`src/rtl/adc_cap_pkg.sv`:
```
// rtl/adc_cap_pkg.sv - shared types and helpers for the ADC event capture block
package adc_cap_pkg;

  typedef enum logic [2:0] {ARM, IDLE, CAPTURE, TAIL, DRAIN} state_t;

  function automatic int addr_w(input int depth);
    return (depth > 1) ? $clog2(depth) : 1;
  endfunction

  // Increment that sticks at the all-ones value of a w-bit counter
  function automatic logic [31:0] sat_inc(input logic [31:0] v, input int w);
    logic [31:0] max_v;
    max_v = (w >= 32) ? 32'hFFFF_FFFF : ((32'd1 << w) - 32'd1);
    return (v >= max_v) ? v : v + 32'd1;
  endfunction

endpackage

```
`src/rtl/adc_event_capture_if.sv`:
```
// rtl/adc_event_capture_if.sv - framed sample stream toward readout
interface adc_event_capture_if #(parameter int DATA_W = 8);
  logic [DATA_W-1:0] out_data;
  logic              out_valid;
  logic              out_ready;
  logic              out_last;
  logic              out_trunc;

  modport master (output out_data, output out_valid, output out_last, output out_trunc,
                  input out_ready);
  modport slave  (input out_data, input out_valid, input out_last, input out_trunc,
                  output out_ready);
endinterface

```
`src/rtl/adc_cap_ring.sv`:
```
// rtl/adc_cap_ring.sv - ring storage, one write port and one registered read port
module adc_cap_ring #(
  parameter int DATA_W = 8,
  parameter int DEPTH  = 32,
  parameter int AW     = 5
) (
  input  logic              clk,
  input  logic              we,
  input  logic [AW-1:0]     waddr,
  input  logic [DATA_W-1:0] wdata,
  input  logic              re,
  input  logic [AW-1:0]     raddr,
  output logic [DATA_W-1:0] rdata
);
  logic [DATA_W-1:0] mem [DEPTH];

  always_ff @(posedge clk) begin
    if (we) mem[waddr] <= wdata;
    if (re) rdata <= mem[raddr];
  end
endmodule

```
`src/rtl/adc_event_capture.sv`:
```
// rtl/adc_event_capture.sv - threshold event capture with pre/post history and framed drain
module adc_event_capture
  import adc_cap_pkg::*;
#(
  parameter int DATA_W    = 8,
  parameter int THRESHOLD = 0,
  parameter int PRE       = 2,
  parameter int POST      = 2,
  parameter int BUF_DEPTH = 32,
  parameter int CNT_W     = 16
) (
  input  logic               clk,
  input  logic               rst_n,
  input  logic [DATA_W-1:0]  adc_data,
  adc_event_capture_if.master out,
  output logic               busy,
  output logic [CNT_W-1:0]   frame_cnt,
  output logic [CNT_W-1:0]   drop_cnt
);
  localparam int AW = addr_w(BUF_DEPTH);
  localparam int LW = AW + 1;
  localparam logic [LW-1:0]     DEPTH_L = LW'(BUF_DEPTH);
  localparam logic [DATA_W-1:0] TH      = DATA_W'(THRESHOLD);

  state_t            state, state_n;
  logic [DATA_W-1:0] s, prev, rdata;
  logic [AW-1:0]     wr_ptr, rd_ptr, start, arm_cnt;
  logic [LW-1:0]     len, len_n, rem;
  logic [3:0]        tail, tail_n;
  logic              trunc, active, trig, wr_en, close;
  logic              issue, move, r_valid, r_last, done;

  assign active = s > TH;
  assign trig   = active && !(prev > TH);
  assign busy   = (state == CAPTURE) || (state == TAIL) || (state == DRAIN);
  assign done   = out.out_valid && out.out_ready && out.out_last;
  assign move   = r_valid && (!out.out_valid || out.out_ready);
  // Refill the read stage whenever it will be empty after this cycle
  assign issue  = (state == DRAIN) && (rem != '0) && (!r_valid || move);

  always_comb begin
    state_n = state;
    len_n   = len + 1'b1;
    tail_n  = tail;
    wr_en   = 1'b0;
    close   = 1'b0;
    unique case (state)
      ARM: begin
        wr_en = 1'b1;
        if (arm_cnt == AW'(PRE - 1)) state_n = IDLE;
      end
      IDLE: begin
        wr_en = 1'b1;
        len_n = LW'(PRE + 1);
        if (trig) state_n = CAPTURE;
      end
      CAPTURE: begin
        wr_en = 1'b1;
        if (!active) begin
          tail_n  = 4'd1;
          state_n = TAIL;
          if (POST == 1) close = 1'b1;
        end
      end
      TAIL: begin
        wr_en = 1'b1;
        if (active) begin
          tail_n  = 4'd0;
          state_n = CAPTURE;
        end else begin
          tail_n = tail + 1'b1;
          if (tail_n == 4'(POST)) close = 1'b1;
        end
      end
      DRAIN: if (done) state_n = ARM;
      default: state_n = ARM;
    endcase
    if ((state == CAPTURE || state == TAIL) && len_n == DEPTH_L) close = 1'b1;
    if (close) state_n = DRAIN;
  end

  always_ff @(posedge clk or negedge rst_n) begin
    if (!rst_n) begin
      state         <= ARM;
      s             <= '0;
      prev          <= '0;
      wr_ptr        <= '0;
      rd_ptr        <= '0;
      start         <= '0;
      arm_cnt       <= '0;
      len           <= '0;
      rem           <= '0;
      tail          <= '0;
      trunc         <= 1'b0;
      r_valid       <= 1'b0;
      r_last        <= 1'b0;
      out.out_valid <= 1'b0;
      out.out_data  <= '0;
      out.out_last  <= 1'b0;
      out.out_trunc <= 1'b0;
      frame_cnt     <= '0;
      drop_cnt      <= '0;
    end else begin
      state   <= state_n;
      s       <= adc_data;
      prev    <= s;
      tail    <= tail_n;
      arm_cnt <= (state == ARM) ? arm_cnt + 1'b1 : '0;
      if (wr_en) begin
        wr_ptr <= wr_ptr + 1'b1;
        len    <= len_n;
      end
      if (state == IDLE && trig) begin
        start <= wr_ptr - AW'(PRE);
        trunc <= 1'b0;
      end
      if (close) begin
        trunc  <= (len_n == DEPTH_L);
        rd_ptr <= start;
        rem    <= len_n;
      end
      if (issue) begin
        rd_ptr <= rd_ptr + 1'b1;
        rem    <= rem - 1'b1;
        r_last <= (rem == LW'(1));
      end
      if (issue)     r_valid <= 1'b1;
      else if (move) r_valid <= 1'b0;
      if (move) begin
        out.out_valid <= 1'b1;
        out.out_data  <= rdata;
        out.out_last  <= r_last;
        out.out_trunc <= r_last && trunc;
      end else if (out.out_valid && out.out_ready) begin
        out.out_valid <= 1'b0;
        out.out_last  <= 1'b0;
        out.out_trunc <= 1'b0;
      end
      if (done) frame_cnt <= CNT_W'(sat_inc(32'(frame_cnt), CNT_W));
      if (trig && (state == ARM || state == DRAIN))
        drop_cnt <= CNT_W'(sat_inc(32'(drop_cnt), CNT_W));
    end
  end

  adc_cap_ring #(.DATA_W(DATA_W), .DEPTH(BUF_DEPTH), .AW(AW)) u_ring (
    .clk   (clk),
    .we    (wr_en),
    .waddr (wr_ptr),
    .wdata (s),
    .re    (issue),
    .raddr (rd_ptr),
    .rdata (rdata)
  );
endmodule

```
`src/flat_wrapper.sv`:
```
// flat-port wrapper written by rule: the top's interface ports become plain ports
module adc_event_capture_flat import adc_cap_pkg::*;
#(
  parameter int DATA_W    = 8,
  parameter int THRESHOLD = 0,
  parameter int PRE       = 2,
  parameter int POST      = 2,
  parameter int BUF_DEPTH = 32,
  parameter int CNT_W     = 16
)
  (clk, rst_n, adc_data, busy, frame_cnt, drop_cnt, out_out_data, out_out_valid, out_out_last, out_out_trunc, out_out_ready);
  adc_event_capture_if #(.DATA_W(DATA_W)) out_i ();
  input  logic clk;
  input  logic rst_n;
  input  logic [DATA_W-1:0] adc_data;
  output logic busy;
  output logic [CNT_W-1:0] frame_cnt;
  output logic [CNT_W-1:0] drop_cnt;
  output wire logic [$bits(out_i.out_data)-1:0] out_out_data;
  output wire logic [$bits(out_i.out_valid)-1:0] out_out_valid;
  output wire logic [$bits(out_i.out_last)-1:0] out_out_last;
  output wire logic [$bits(out_i.out_trunc)-1:0] out_out_trunc;
  input wire logic [$bits(out_i.out_ready)-1:0] out_out_ready;
  assign out_out_data = out_i.out_data;
  assign out_out_valid = out_i.out_valid;
  assign out_out_last = out_i.out_last;
  assign out_out_trunc = out_i.out_trunc;
  assign out_i.out_ready = out_out_ready;
  adc_event_capture #(.DATA_W(DATA_W), .THRESHOLD(THRESHOLD), .PRE(PRE), .POST(POST), .BUF_DEPTH(BUF_DEPTH), .CNT_W(CNT_W)) u_core (.clk(clk), .rst_n(rst_n), .adc_data(adc_data), .out(out_i), .busy(busy), .frame_cnt(frame_cnt), .drop_cnt(drop_cnt));
endmodule
```
`config.mk`:
```
export PLATFORM = ihp-sg13g2
export DESIGN_NAME = adc_event_capture_flat
export DESIGN_NICKNAME = d
export VERILOG_FILES = /design/src/rtl/adc_cap_pkg.sv /design/src/rtl/adc_event_capture_if.sv /design/src/rtl/adc_cap_ring.sv /design/src/rtl/adc_event_capture.sv /design/src/flat_wrapper.sv
export SDC_FILE = /design/constraint.sdc
export NUM_CORES = 1
export LEC_CHECK = 0
export BUFFER_PORTS_ARGS = -buffer_cell sg13g2_buf_2
export CORE_MARGIN = 24
export CORE_UTILIZATION = 50
export DETAILED_ROUTE_END_ITERATION = 7
export GPL_ROUTABILITY_DRIVEN = 0
export PLACE_DENSITY = 0.74
export SYNTH_ARGS = -nofsm -noshare
export SYNTH_HDL_FRONTEND = slang
export SYNTH_SLANG_ARGS = --single-unit
```
`constraint.sdc`:
```
create_clock -name clk -period 2.1 [get_ports clk]
set_input_delay 0.21 -clock clk [delete_from_list [all_inputs] [get_ports clk]]
set_output_delay 0.21 -clock clk [all_outputs]
set_load 0.005 [all_outputs]
```
# After elaboration in Yosys (flattened, before gate mapping)
# Memory sizes are Yosys's and may differ from the RTL's. A register that Yosys moved wholly into a read port is not among the register bits.
# Cells that the tools add are included.
[totals]
register_bits = 101
ram_bits = 256
input_bits = 11
output_inout_bits = 44
wordCells = 110
memories = 1
[mem_list]
columns = ["name", "depth", "word_bits", "rd", "rd_clocked_by_memory_dff", "wr", "line_no", "rtl"]
rows = [
  ["u_core.u_ring.mem", 32, 8, 1, 1, 1, "adc_cap_ring.sv:15", "logic [DATA_W-1:0] mem [DEPTH];"],
]
[op_classes]
n_addsub = 9
order_cmp = 4
n_eq_ne = 14
n_mux = 31
bitwise_logic = 2
reduce_logical = 30
[ops]
columns = ["op", "n"]
rows = [
  ["16-bit by 1-bit adder with 16-bit output, second input constant", 2],
  ["16-bit >= comparator, second input constant", 2],
  ["3-bit 2-to-1 mux", 6],
  ["6-bit 2-to-1 mux", 3],
  ["8-bit by 1-bit greater-than comparator with 1-bit output, second input constant", 2],
  ["5-bit by 1-bit adder with 5-bit output, second input constant", 3],
  ["1-bit 2-to-1 mux", 15],
  ["5-bit 2-to-1 mux", 3],
  ["3-bit one-hot mux with 5 select lines", 1],
  ["3-bit by 1-bit != test with 1-bit output, second input constant", 4],
  ["1-bit logical AND", 10],
  ["2-bit nonzero test", 5],
  ["4-bit 2-to-1 mux", 2],
  ["4-bit one-hot mux with 2 select lines", 1],
  ["6-bit by 1-bit adder with 6-bit output, second input constant", 1],
  ["3-bit by 2-bit equality test with 1-bit output, second input constant", 2],
  ["6-bit by 1-bit equality test with 1-bit output, second input constant", 1],
  ["6-bit equality test, second input constant", 1],
  ["2-bit AND reduction", 3],
  ["6-bit nonzero test", 1],
  ["6-bit by 1-bit subtractor with 6-bit output, second input constant", 1],
  ["5-bit by 1-bit equality test with 1-bit output, second input constant", 1],
  ["1-bit logical OR", 5],
  ["5-bit AND reduction", 1],
  ["other kinds (11)", 14],
]

# Depth between registers and ports, before layout
# Gate-level depths: netlist of the first run.
[depth]
depth_word = 8
mapped_depth = 8
mapped_depth_nobuf = 5

# Modules after synthesis
# From an unflattened synthesis of the first run, not the netlist that was laid out.
[unflattened]
cells_unflattened = 1294
area_unflattened_um2 = 31486.9
[by_module_without_submodules]
columns = ["mod", "instances", "cells_each", "area_each_um2", "seq_area_each_um2"]
rows = [
  ["adc_cap_ring", 1, 851, 23042.9, 12933.0],
  ["adc_event_capture", 1, 443, 8444.0, 4947.9],
]

# Worst setup path before layout of the first run
# Ideal clock, no wire load.
[synth_timing]
path_kind = "register to register"
startpoint = "reg u_core.frame_cnt[1]"
endpoint = "reg u_core.frame_cnt[10]"
setup_ns = 0.123
t_arrival_ns = 1.086
t_required_ns = 1.977
path_slack_ns = 0.892
path_stages_with_launch = 7
n_path_buf = 1
synth_period_minus_slack_ns = 1.208
path_cell_list = "dfrbpq_1 -> and4_1 -> buf_8 -> nand4_1 -> nor3_2 -> nand4_1 -> xnor2_1"
[synth_between]
elab_chain_cells = 3
word_cells_on_any_way = 4
cone_classes = "add/sub (1); order compare (1); bitwise (1); reduce/logical (1)"
[synth_rtl]
columns = ["element", "line_no", "rtl"]
rows = [
  ["start: declaration", "adc_event_capture.sv:17", "output logic [CNT_W-1:0] frame_cnt,"],
  ["start signal: assignment", "adc_event_capture.sv:139", "if (done) frame_cnt <= CNT_W'(sat_inc(32'(frame_cnt), CNT_W));"],
  ["16-bit >= comparator", "adc_cap_pkg.sv:14", "return (v >= max_v) ? v : v + 32'd1;"],
  ["1-bit inverter (no line)", "--", ""],
  ["2-bit AND reduction (no line)", "--", ""],
]
# Several ways; a longest one is shown, not always the timed one.
# A chain may end at the register's enable or synchronous reset.

==> qor.csv, run 1 <==
stage,metric,value,unit
run_status,status,"finished, final reports clean",
route,Routed Antenna Nets,0,
clock_network,# hold bufs at CTS,8,
power,pwr/cell area,718,nW/um2
critical_path,slowest CP cell,nand2b_1,
synth,Post-synth top cells,"dfrbpq_1 (365), mux2_1 (299), nand2_1 (65)",
synth,ys flop type,dfrbpq_1,
timing,crit path time final,1660,ps
grt,initial antenna violation count,0,
critical_path,CP top delay family,simple AND/OR/NAND/NOR gates,
clock_network,Sink Count,365,
synth,syn avg cell area,23.3,um2
place,Post-Place Cells,1659,
finish,layout cell share with drive strength beyond 1,7.59,%
critical_path,Max stage delay on crit path,350,ps
timing,worst rel slew slack,78.3,%
route,DR WL Metal3,24.4,mm
synth,Area contributors post-synth,"dfrbpq_1 (58%), mux2_1 (17%), mux4_1 (6.0%), xnor2_1 (1.7%), buf_2 (1.5%)",
timing,Fin Setup TNS,0,ps
critical_path,R2R cell count,6,
timing,Slew Limit Fails,0,
synth,Ys Warns,1,
clock_network,TritonCTS clock tree,built,
run,Max-Cap Viols,0,
route,TritonRoute pass-1 iters,4,
clock_network,H-tree depth,3,
floorplan,TAP cells,0,
finish,Final nets,1735,
route,Avg Vias per Cell,6.17,
finish,P&R area growth vs syn,15.5,%
clock_network,CTS resizes,0,
clock_network,Worst-path clk slew,30,ps
critical_path,cells along the critical path,buf_1 -> nand2b_1 -> o21ai_1 -> nor3_1 -> nor4_1 -> a22oi_1,
timing,pins over their fanout limit,0,
finish,Antenna Diode Count,0,
floorplan,DIE HEIGHT,297,um
timing,fin crit share,79.1,%
grt,largest net degree at the start of global routing,9,
timing,Final Hold Vio Count,0,
floorplan,Ports,55,
worst_hold_path,WHS Path Cells,3,
route,Routed Wire Length,54.0,mm
floorplan,die area,88300,um2
floorplan,Die Span X,297,um
route,WL Metal4,761,um
place,HPWL Detailed,40.4,mm
route,DR WL/cell,31.3,um
route,Metal2 wire length,28.8,mm
grt,GRT Total Usage,7.95,%
power,Design Power,0.0258,W
grt,first-pass GRT wire length,83.2,mm
critical_path,number of cells on the critical path,6,
synth,synthesized flop and latch total,365,
clock_network,number of CTS-inserted buffers,55,
synth,Syn Inst Count,1331,
grt,total grt overflow,0,
worst_hold_path,Tightest Hold Check Type,input port to register,
route,DRC,0,
place,# port buffers,54,
timing,fmax,0.602,GHz
critical_path,startpoint types,register,
synth,top-count cell post-synth,dfrbpq_1,
critical_path,Buf/Inv on CP,1,
synth,synth unique cells,36,
timing,final worst clock skew,14.0,ps
synth,Yosys top cell area share,57.6,%
floorplan,row cnt,65,
grt,vias in the first global route,11400,
synth,Yosys top cell by area,dfrbpq_1,
timing,worst-margin pin slew,543,ps
floorplan,initial core utilization,50.7,%
clock_network,setup bufs post-CTS,0,
route,1st-iter DRT viols,479,
synth,Synth Cell Area,31000,um2
route,vias post-DR,10649,
critical_path,CP Data Arrival Time,1860,ps
critical_path,Crit. End Element,register,
critical_path,critical path type,register to register,
finish,Layout Cells excl Fill,1725,
power,Max rail drop VDD,8.70,mV
synth,register area share after synthesis,57.6,%
timing,final setup vio count,0,
critical_path,data required time at the worst endpoint,2300,ps
finish,Fillers,2913,
power,Leak Pwr,1850,nW
clock_network,root buf cell,buf_8,
critical_path,CP Max Fanout,7,
clock_network,CTS Buffer Depth,3,
floorplan,Core Footprint,61200,um2
timing,unrepaired setup endpoints after global routing,no,
clock_network,later-pin clock latency in the skew report,330,ps
metrics by stage:
stage	instance area [um2]	utilization [%]	worst slack [ps]	hold slack, ps
after floorplan	32900	-	892	192
after detailed placement	33300	54.4	487	217
after CTS	35900	58.6	466	134
after global routing	35900	58.6	289	139
after global placement	33300	54.4	512	222
final	35900	58.6	438	165
worst register-to-register path: cells and delay by family, from the launching register on:
kind / cells / stage delay (ps)
flops: 1 / 290
compound gates: 2 / 310
buf+inv: 1 / 240
simple gates: 3 / 700
logic make-up (layout without fill, tap and decap cells):
logic type	count (synthesis)	after routing	share of synthesized area, %
simple gates	332	332	9.67
mux	348	348	23.5
other cells	1	264	0.0234
compound gates	92	92	3.01
buf+inv	149	280	4.14
xor+xnor	44	44	2.06
flops	365	365	57.6
cells in the final DEF (no fill, tap or decap), types with 11 or more instances in the layout:
cell type,instances
xnor2_1,36
buf_16,48
nor2b_1,17
nor4_1,16
nor2_1,59
mux4_1,49
nor3_1,32
nand2_1,65
nand2b_1,22
mux2_1,299
a21oi_1,22
buf_2,61
nand3_1,39
and2_1,19
buf_8,11
tiehi,264
a22oi_1,14
dfrbpq_1,365
buf_1,128
inv_1,23
o21ai_1,40
or2_1,15
nand4_1,20
sequential cells by signal, summed over array words and instances (netlist names), 3 cells and up:
name / flops
u_core.rd_ptr: 5
u_core.tail: 4
u_core.prev: 8
u_core.drop_cnt: 16
u_core.start: 5
u_core.u_ring.rdata: 8
u_core.out.out_data: 8
u_core.u_ring.mem: 256
u_core.arm_cnt: 5
u_core.frame_cnt: 16
u_core.len: 6
u_core.s: 8
u_core.state: 3
u_core.wr_ptr: 5
u_core.rem: 6
metal layers:
| metal | track usage [%] | part of all wire [%] | vias to the layer above |
|---|---|---|---|
| Metal3 | 13.0 | 45 | 143 |
| Metal2 | 19.4 | 53 | 4937 |
| Metal1 | - | - | 5569 |
| Metal5 | 0 | 0 | - |
| Metal4 | 0 | 1.4 | 0 |
final cells by class:
class / instances / area [um2] / share of cell area (%)
multi-input combinational: 816 / 11900 / 33.1
sequential: 365 / 17900 / 49.9
inverter: 23 / 125 / 0.349
clock buffer: 58 / 2410 / 6.73
tie: 264 / 1920 / 5.34
timing repair buffer: 199 / 1650 / 4.61
power by group:
group	switching, W	internal (W)
registers	0.00107	0.0131
clock network	0.00198	0.00365
logic	0.00254	0.00341
worst paths after layout:
check                                  from                     end  slack, ps
hold reg to reg                 u_core.s[2]          u_core.prev[2]        220
hold / removal                out_out_ready     u_core.out.out_last        170
setup / recovery           u_core.rd_ptr[1]  u_core.u_ring.rdata[0]        440
min in group asynchronous             rst_n    u_core.frame_cnt[10]        270
max in group asynchronous             rst_n             u_core.s[5]       1380
setup reg to reg           u_core.rd_ptr[1]  u_core.u_ring.rdata[0]        440
Power figures use the tool's default switching activity.
==> inputs of run 2 (changes only) <==
Settings changed: PLACE_DENSITY 0.74 to 0.77.
Clock period 2.1 ns to 1.5 ns, I/O delays scaled along.
==> run 2 against run 1 <==
Net effect: setup slack lost 390 ps; sequential share of layout area shrank 0.81 points; critical path depth is 2 higher; fmax up 14%; die area is the same; count of clock-buffer cells in the layout is the same; sequential power up 39%; non-clock buffer count up 37; clock power increased by 40%; register-to-register slack worse by 390 ps; core utilization increased by 0.97 points; global-route usage up 0.074 points; highest routed layer is now Metal5.
==> qor.csv, run 2 (synthesized netlist as in run 1, its figures left out) <==
stage,metric,value,unit
critical_path,Reg-to-Reg End,u_core.u_ring.rdata[1],
timing,final worst clock skew,9.95,ps
grt,vias in the first global route,11592,
floorplan,Core Footprint,61200,um2
power,Leak Pwr,1830,nW
power,Max rail drop VDD,39.3,mV
worst_hold_path,Tightest Hold Check Type,input port to async pin,
place,placed cell area,33800,um2
timing,crit path time final,1450,ps
floorplan,Die Span X,297,um
timing,final setup vio count,0,
place,# port buffers,54,
finish,"commonest non-fill, non-tap cell in the layout",dfrbpq_1,
timing,worst rel slew slack,87.6,%
clock_network,TritonCTS clock tree,built,
power,pwr/cell area,1000,nW/um2
route,1st-iter DRT viols,589,
critical_path,Worst R2R Setup Slack,50,ps
timing,unrepaired setup endpoints after global routing,no,
critical_path,startpoint types,register,
finish,FF/Latch Area,17900,um2
clock_network,H-tree depth,3,
finish,Biggest register,u_core.u_ring.mem,
critical_path,data required time at the worst endpoint,1700,ps
critical_path,Crit. End Element,register,
clock_network,CTS Buffer Depth,3,
route,Metal2 wire length,28.3,mm
timing,Final Hold Vio Count,0,
critical_path,Worst R2R Start,u_core.rd_ptr[0],
finish,post-route cell area,36400,um2
timing,fmax,0.688,GHz
route,WL Metal4,1.78,mm
floorplan,row cnt,65,
finish,Final nets,1772,
finish,Antenna Diode Count,0,
place,Post-Place Cells,1693,
run,Max-Cap Viols,0,
timing,fin crit share,96.9,%
critical_path,CP Max Fanout,8,
floorplan,initial core utilization,50.7,%
finish,most frequent cells in the layout,"dfrbpq_1 (365), mux2_1 (299), tiehi (264)",
finish,P&R area growth vs syn,17.4,%
grt,initial antenna violation count,0,
clock_network,Worst-path clk slew,30,ps
floorplan,TAP cells,0,
timing,pins over their fanout limit,0,
clock_network,number of CTS-inserted buffers,55,
finish,max reg flops,256,
finish,Layout Cells excl Fill,1762,
place,HPWL Detailed,41.2,mm
run_status,status,"finished, final reports clean",
route,DRC,0,
finish,biggest regs,"u_core.u_ring.mem (256), u_core.drop_cnt (16), u_core.frame_cnt (16)",
floorplan,DIE HEIGHT,297,um
timing,Fin Setup TNS,0,ps
route,vias post-DR,10930,
route,DR top layer,Metal5,
route,Routed Wire Length,55.1,mm
grt,total grt overflow,0,
floorplan,Ports,55,
grt,GRT Total Usage,8.03,%
clock_network,Sink Count,365,
timing,Slew Limit Fails,0,
route,Routed Antenna Nets,0,
clock_network,root buf cell,buf_8,
critical_path,critical path type,register to register,
route,Avg Vias per Cell,6.20,
finish,layout cell share with drive strength beyond 1,10.6,%
route,TritonRoute pass-1 iters,5,
finish,Fillers,2859,
route,DR WL Metal3,25.0,mm
grt,first-pass GRT wire length,84.0,mm
timing,worst-margin pin slew,311,ps
critical_path,worst setup path start,u_core.rd_ptr[0],
critical_path,R2R cell count,8,
clock_network,later-pin clock latency in the skew report,320,ps
finish,footprint of the multi-input gates,11900,um2
grt,largest net degree at the start of global routing,9,
route,DR WL/cell,31.3,um
critical_path,CP Data Arrival Time,1650,ps
floorplan,die area,88300,um2
==> run 2: cell types whose count changed in the layout (fill, tap and decap cells not counted), sizes merged <==
cell  delta
buf     +37
==> run 2: cell type report <==
| class | instances | area share, % |
|---|---|---|
| repair buffers | 236 | 6.08 |
| flip-flops and latches | 365 | 49.1 |
| clock buffers | 58 | 6.62 |
| inverters | 23 | 0.343 |
| tie cells | 264 | 5.26 |
| multi-input cells | 816 | 32.6 |
==> run 2: report_power, final <==
part,internal [W],switching (W)
logic,0.00506,0.00374
clock network,0.00511,0.00275
registers,0.0183,0.00145
total,0.0285,0.00793
==> run 2: how the worst max path moves through the flow <==
| stage | endpoint | cells after the start | slack (ps) |
|---|---|---|---|
| 3_5_place_dp | u_core.u_ring.rdata[1] | 7 | 8 |
| 3_3_place_gp | u_core.u_ring.rdata[7] | 7 | 10 |
| 4_1_cts | u_core.u_ring.rdata[1] | 7 | 10 |
| 2_1_floorplan | u_core.frame_cnt[10] | 6 | 290 |
| 5_1_grt | u_core.drop_cnt[13] | 7 | 2 |
| 6_report | u_core.u_ring.rdata[1] | 8 | 50 |
==> run 2: what timing repair did <==
action,4_1_cts,5_1_grt
endpoints found under the hold margin,8,0
hold buffers,8,0
setup buffers,0,3
pin swaps,2,4
resized for setup,3,8
setup endpoints to repair,3,7
==> run 2: critical path: stages, from the launching register on <==
cell and delay, ps:
dfrbpq_1 220, buf_8 110, buf_4 150, buf_4 140, mux2_1 120, o21ai_1 60, or2_1 120, a221oi_1 260
or3_1 160
==> run 2: stage by stage <==
stage	power [W]	hold slack, ps	util, %	setup WS (ps)
floorplan	0.0259	182	-	292
global placement	0.0283	221	55.3	11.4
detailed placement	0.0286	218	55.3	8.30
CTS	0.0365	62.9	59.4	15.0
global route	0.0378	59.2	59.5	2.25
finish	0.0364	93.8	59.5	46.1
==> run 2: layer usage <==
| metal | vias up | GRT usage, % |
|---|---|---|
| Metal1 | 5669 | - |
| Metal3 | 238 | 13.1 |
| Metal2 | 5017 | 19.4 |
| Metal5 | - | 0 |
| Metal4 | 6 | 0.236 |
==> inputs of run 3 (changes only) <==
Settings changed: GPL_TIMING_DRIVEN set to 0.
==> run 3 against run 2 <==
Net effect: the flow now finishes with violations (setup timing); register-to-register slack worse by 90 ps; fmax down 6.1%; flip-flop and latch count unchanged; core utilization up 1.9 points; clock power about the same; first-iteration DRC count up 18%; critical path type unchanged.
==> qor.csv, run 3 (synthesized netlist as in run 1, its figures left out) <==
stage,metric,value,unit
place,placed cell area,34000,um2
power,Design Power,0.0379,W
run,Max-Cap Viols,0,
timing,worst-margin pin slew,435,ps
run_status,failing checks,setup timing,
clock_network,CTS Buffer Depth,3,
route,DR WL/cell,35.4,um
finish,layout cell share with drive strength beyond 1,14.1,%
clock_network,later-pin clock latency in the skew report,320,ps
finish,max reg flops,256,
route,DRC,0,
power,Sw Ratio,22.6,%
power,Net Sw Power,0.00855,W
timing,worst rel slew slack,82.7,%
floorplan,initial core utilization,50.7,%
finish,biggest regs,"u_core.u_ring.mem (256), u_core.drop_cnt (16), u_core.frame_cnt (16)",
finish,Antenna Diode Count,0,
grt,largest net degree at the start of global routing,9,
timing,pins over their fanout limit,0,
critical_path,data required time at the worst endpoint,1680,ps
place,# port buffers,54,
floorplan,DIE HEIGHT,297,um
floorplan,Ports,55,
floorplan,Core Footprint,61200,um2
floorplan,Die Span X,297,um
power,Clock Power Share,20.8,%
route,Avg Vias per Cell,6.40,
power,Max rail drop VDD,39.2,mV
grt,"Most Used Layer, Global Route",Metal2,
finish,most frequent cells in the layout,"dfrbpq_1 (363), mux2_1 (299), tiehi (264)",
timing,Fin Setup TNS,-47.6,ps
route,Routed Antenna Nets,0,
timing,Slew Limit Fails,0,
timing,worst setup margin,-47.6,ps
critical_path,Crit. End Element,register,
finish,Biggest register,u_core.u_ring.mem,
route,TritonRoute pass-1 iters,5,
route,vias post-DR,11542,
finish,P&R area growth vs syn,21.1,%
place,Post-Place Cells,1725,
grt,vias in the first global route,11860,
power,Sequential Power Share,52.0,%
timing,unrepaired setup endpoints after global routing,yes,
critical_path,critical path type,register to register,
critical_path,CP Max Fanout,8,
power,Int Power,0.0293,W
grt,first-pass GRT wire length,94.2,mm
place,HPWL Detailed,47.2,mm
floorplan,die area,88300,um2
timing,Final Hold Vio Count,0,
power,Comb power frac,27.1,%
finish,Final nets,1814,
finish,"commonest non-fill, non-tap cell in the layout",dfrbpq_1,
grt,GRT Total Usage,9.32,%
clock_network,Sink Count,365,
finish,Layout Cells excl Fill,1804,
grt,total grt overflow,0,
timing,crit path time final,1550,ps
critical_path,CP Data Arrival Time,1730,ps
critical_path,startpoint types,register,
floorplan,TAP cells,0,
timing,fin crit share,103,%
route,Metal2 wire length,33.2,mm
worst_hold_path,Tightest Hold Check Type,input port to register,
route,Routed Wire Length,63.8,mm
timing,fmax,0.646,GHz
grt,initial antenna violation count,0,
clock_network,Worst-path clk slew,30,ps
clock_network,number of CTS-inserted buffers,55,
clock_network,H-tree depth,3,
run_status,status,finished with violations,
timing,final worst clock skew,11.0,ps
grt,routing usage on Metal2,23.0,%
grt,Metal4 usage,0.371,%
floorplan,row cnt,65,
route,WL Metal4,2.84,mm
finish,Fillers,2802,
finish,post-route cell area,37600,um2
clock_network,root buf cell,buf_8,
power,pwr/cell area,1010,nW/um2
grt,Metal3 Resource Use GR,14.8,%
power,Leak Pwr,1780,nW
clock_network,TritonCTS clock tree,built,
route,DR WL Metal3,27.6,mm
timing,final setup vio count,1,
route,1st-iter DRT viols,694,
[run 3: cell count changes in the layout (fill, tap and decap cells not counted), moves of 5 or more]
cell	change
nor2_2	+5
nor3_2	+7
nor2_1	-5
buf_8	+10
nor3_1	-7
nor4_1	-6
nor4_2	+6
buf_2	+20
buf_16	+13
[run 3: worst paths after layout]
check | start | endpoint | slack (ps) | cells past startpoint
max | u_core.rd_ptr[0] | u_core.u_ring.rdata[2] | -50 | 8
min | out_out_ready | u_core.out.out_last | 100 | 3
max reg2reg | u_core.rd_ptr[0] | u_core.u_ring.rdata[2] | -50 | 8
min reg2reg | u_core.s[3] | u_core.prev[3] | 200 | 0
max in group asynchronous | rst_n | u_core.prev[2] | 610 | 5
min in group asynchronous | rst_n | u_core.frame_cnt[5] | 200 | 2
[run 3: through the flow]
stage          setup slack, ps  utilization, %  hold WS (ps)
2_1_floorplan              292               -           182
3_3_place_gp              -422            54.6           197
3_5_place_dp             -1050            55.5           198
4_1_cts                  -35.0            61.2          66.9
5_1_grt                  -50.9            61.4          75.6
6_report                 -47.6            61.4           103
[run 3: final cells by class]
| cell class | instances | area, um2 | area share (%) |
|---|---|---|---|
| plain buffers | 122 | 1360 | 3.60 |
| clock buffers | 58 | 2410 | 6.42 |
| inverters | 23 | 127 | 0.338 |
| multi-input cells | 816 | 12000 | 32.0 |
| flip-flops and latches | 365 | 17900 | 47.6 |
| tie cells | 264 | 1920 | 5.10 |
| repair buffers | 156 | 1870 | 4.97 |
[run 3: timing repair]
action | in CTS | in global routing
hold endpoints to repair | 8 | 0
resized for setup | 110 | 35
pin swaps | 19 | 17
setup buffers | 11 | 8
setup endpoints to repair | 28 | 68
hold buffers | 8 | 0
[run 3: worst max-delay path, cell delays in order (launching register included)]
cell and delay (ps):
dfrbpq_2 190, buf_8 90, buf_8 90, buf_16 80
mux2_1 170, o21ai_1 190, nor3_2 90, nor4_2 380
a22oi_1 130
[run 3: metal layers]
layer	vias to the layer above	share of wire, %
Metal5	-	0.12
Metal1	5742	-
Metal4	13	4.5
Metal2	5437	52
Metal3	350	43
[run 3: power by group through the flow]
stage / Clock, W / Combinational (W) / Sequential [W]
2_1_floorplan: 0 / 0.00665 / 0.0192
3_3_place_gp: 0 / 0.00856 / 0.0196
3_5_place_dp: 0 / 0.00904 / 0.0198
4_1_cts: 0.00792 / 0.0101 / 0.0197
5_1_grt: 0.00827 / 0.0109 / 0.0200
6_report: 0.00788 / 0.0103 / 0.0197
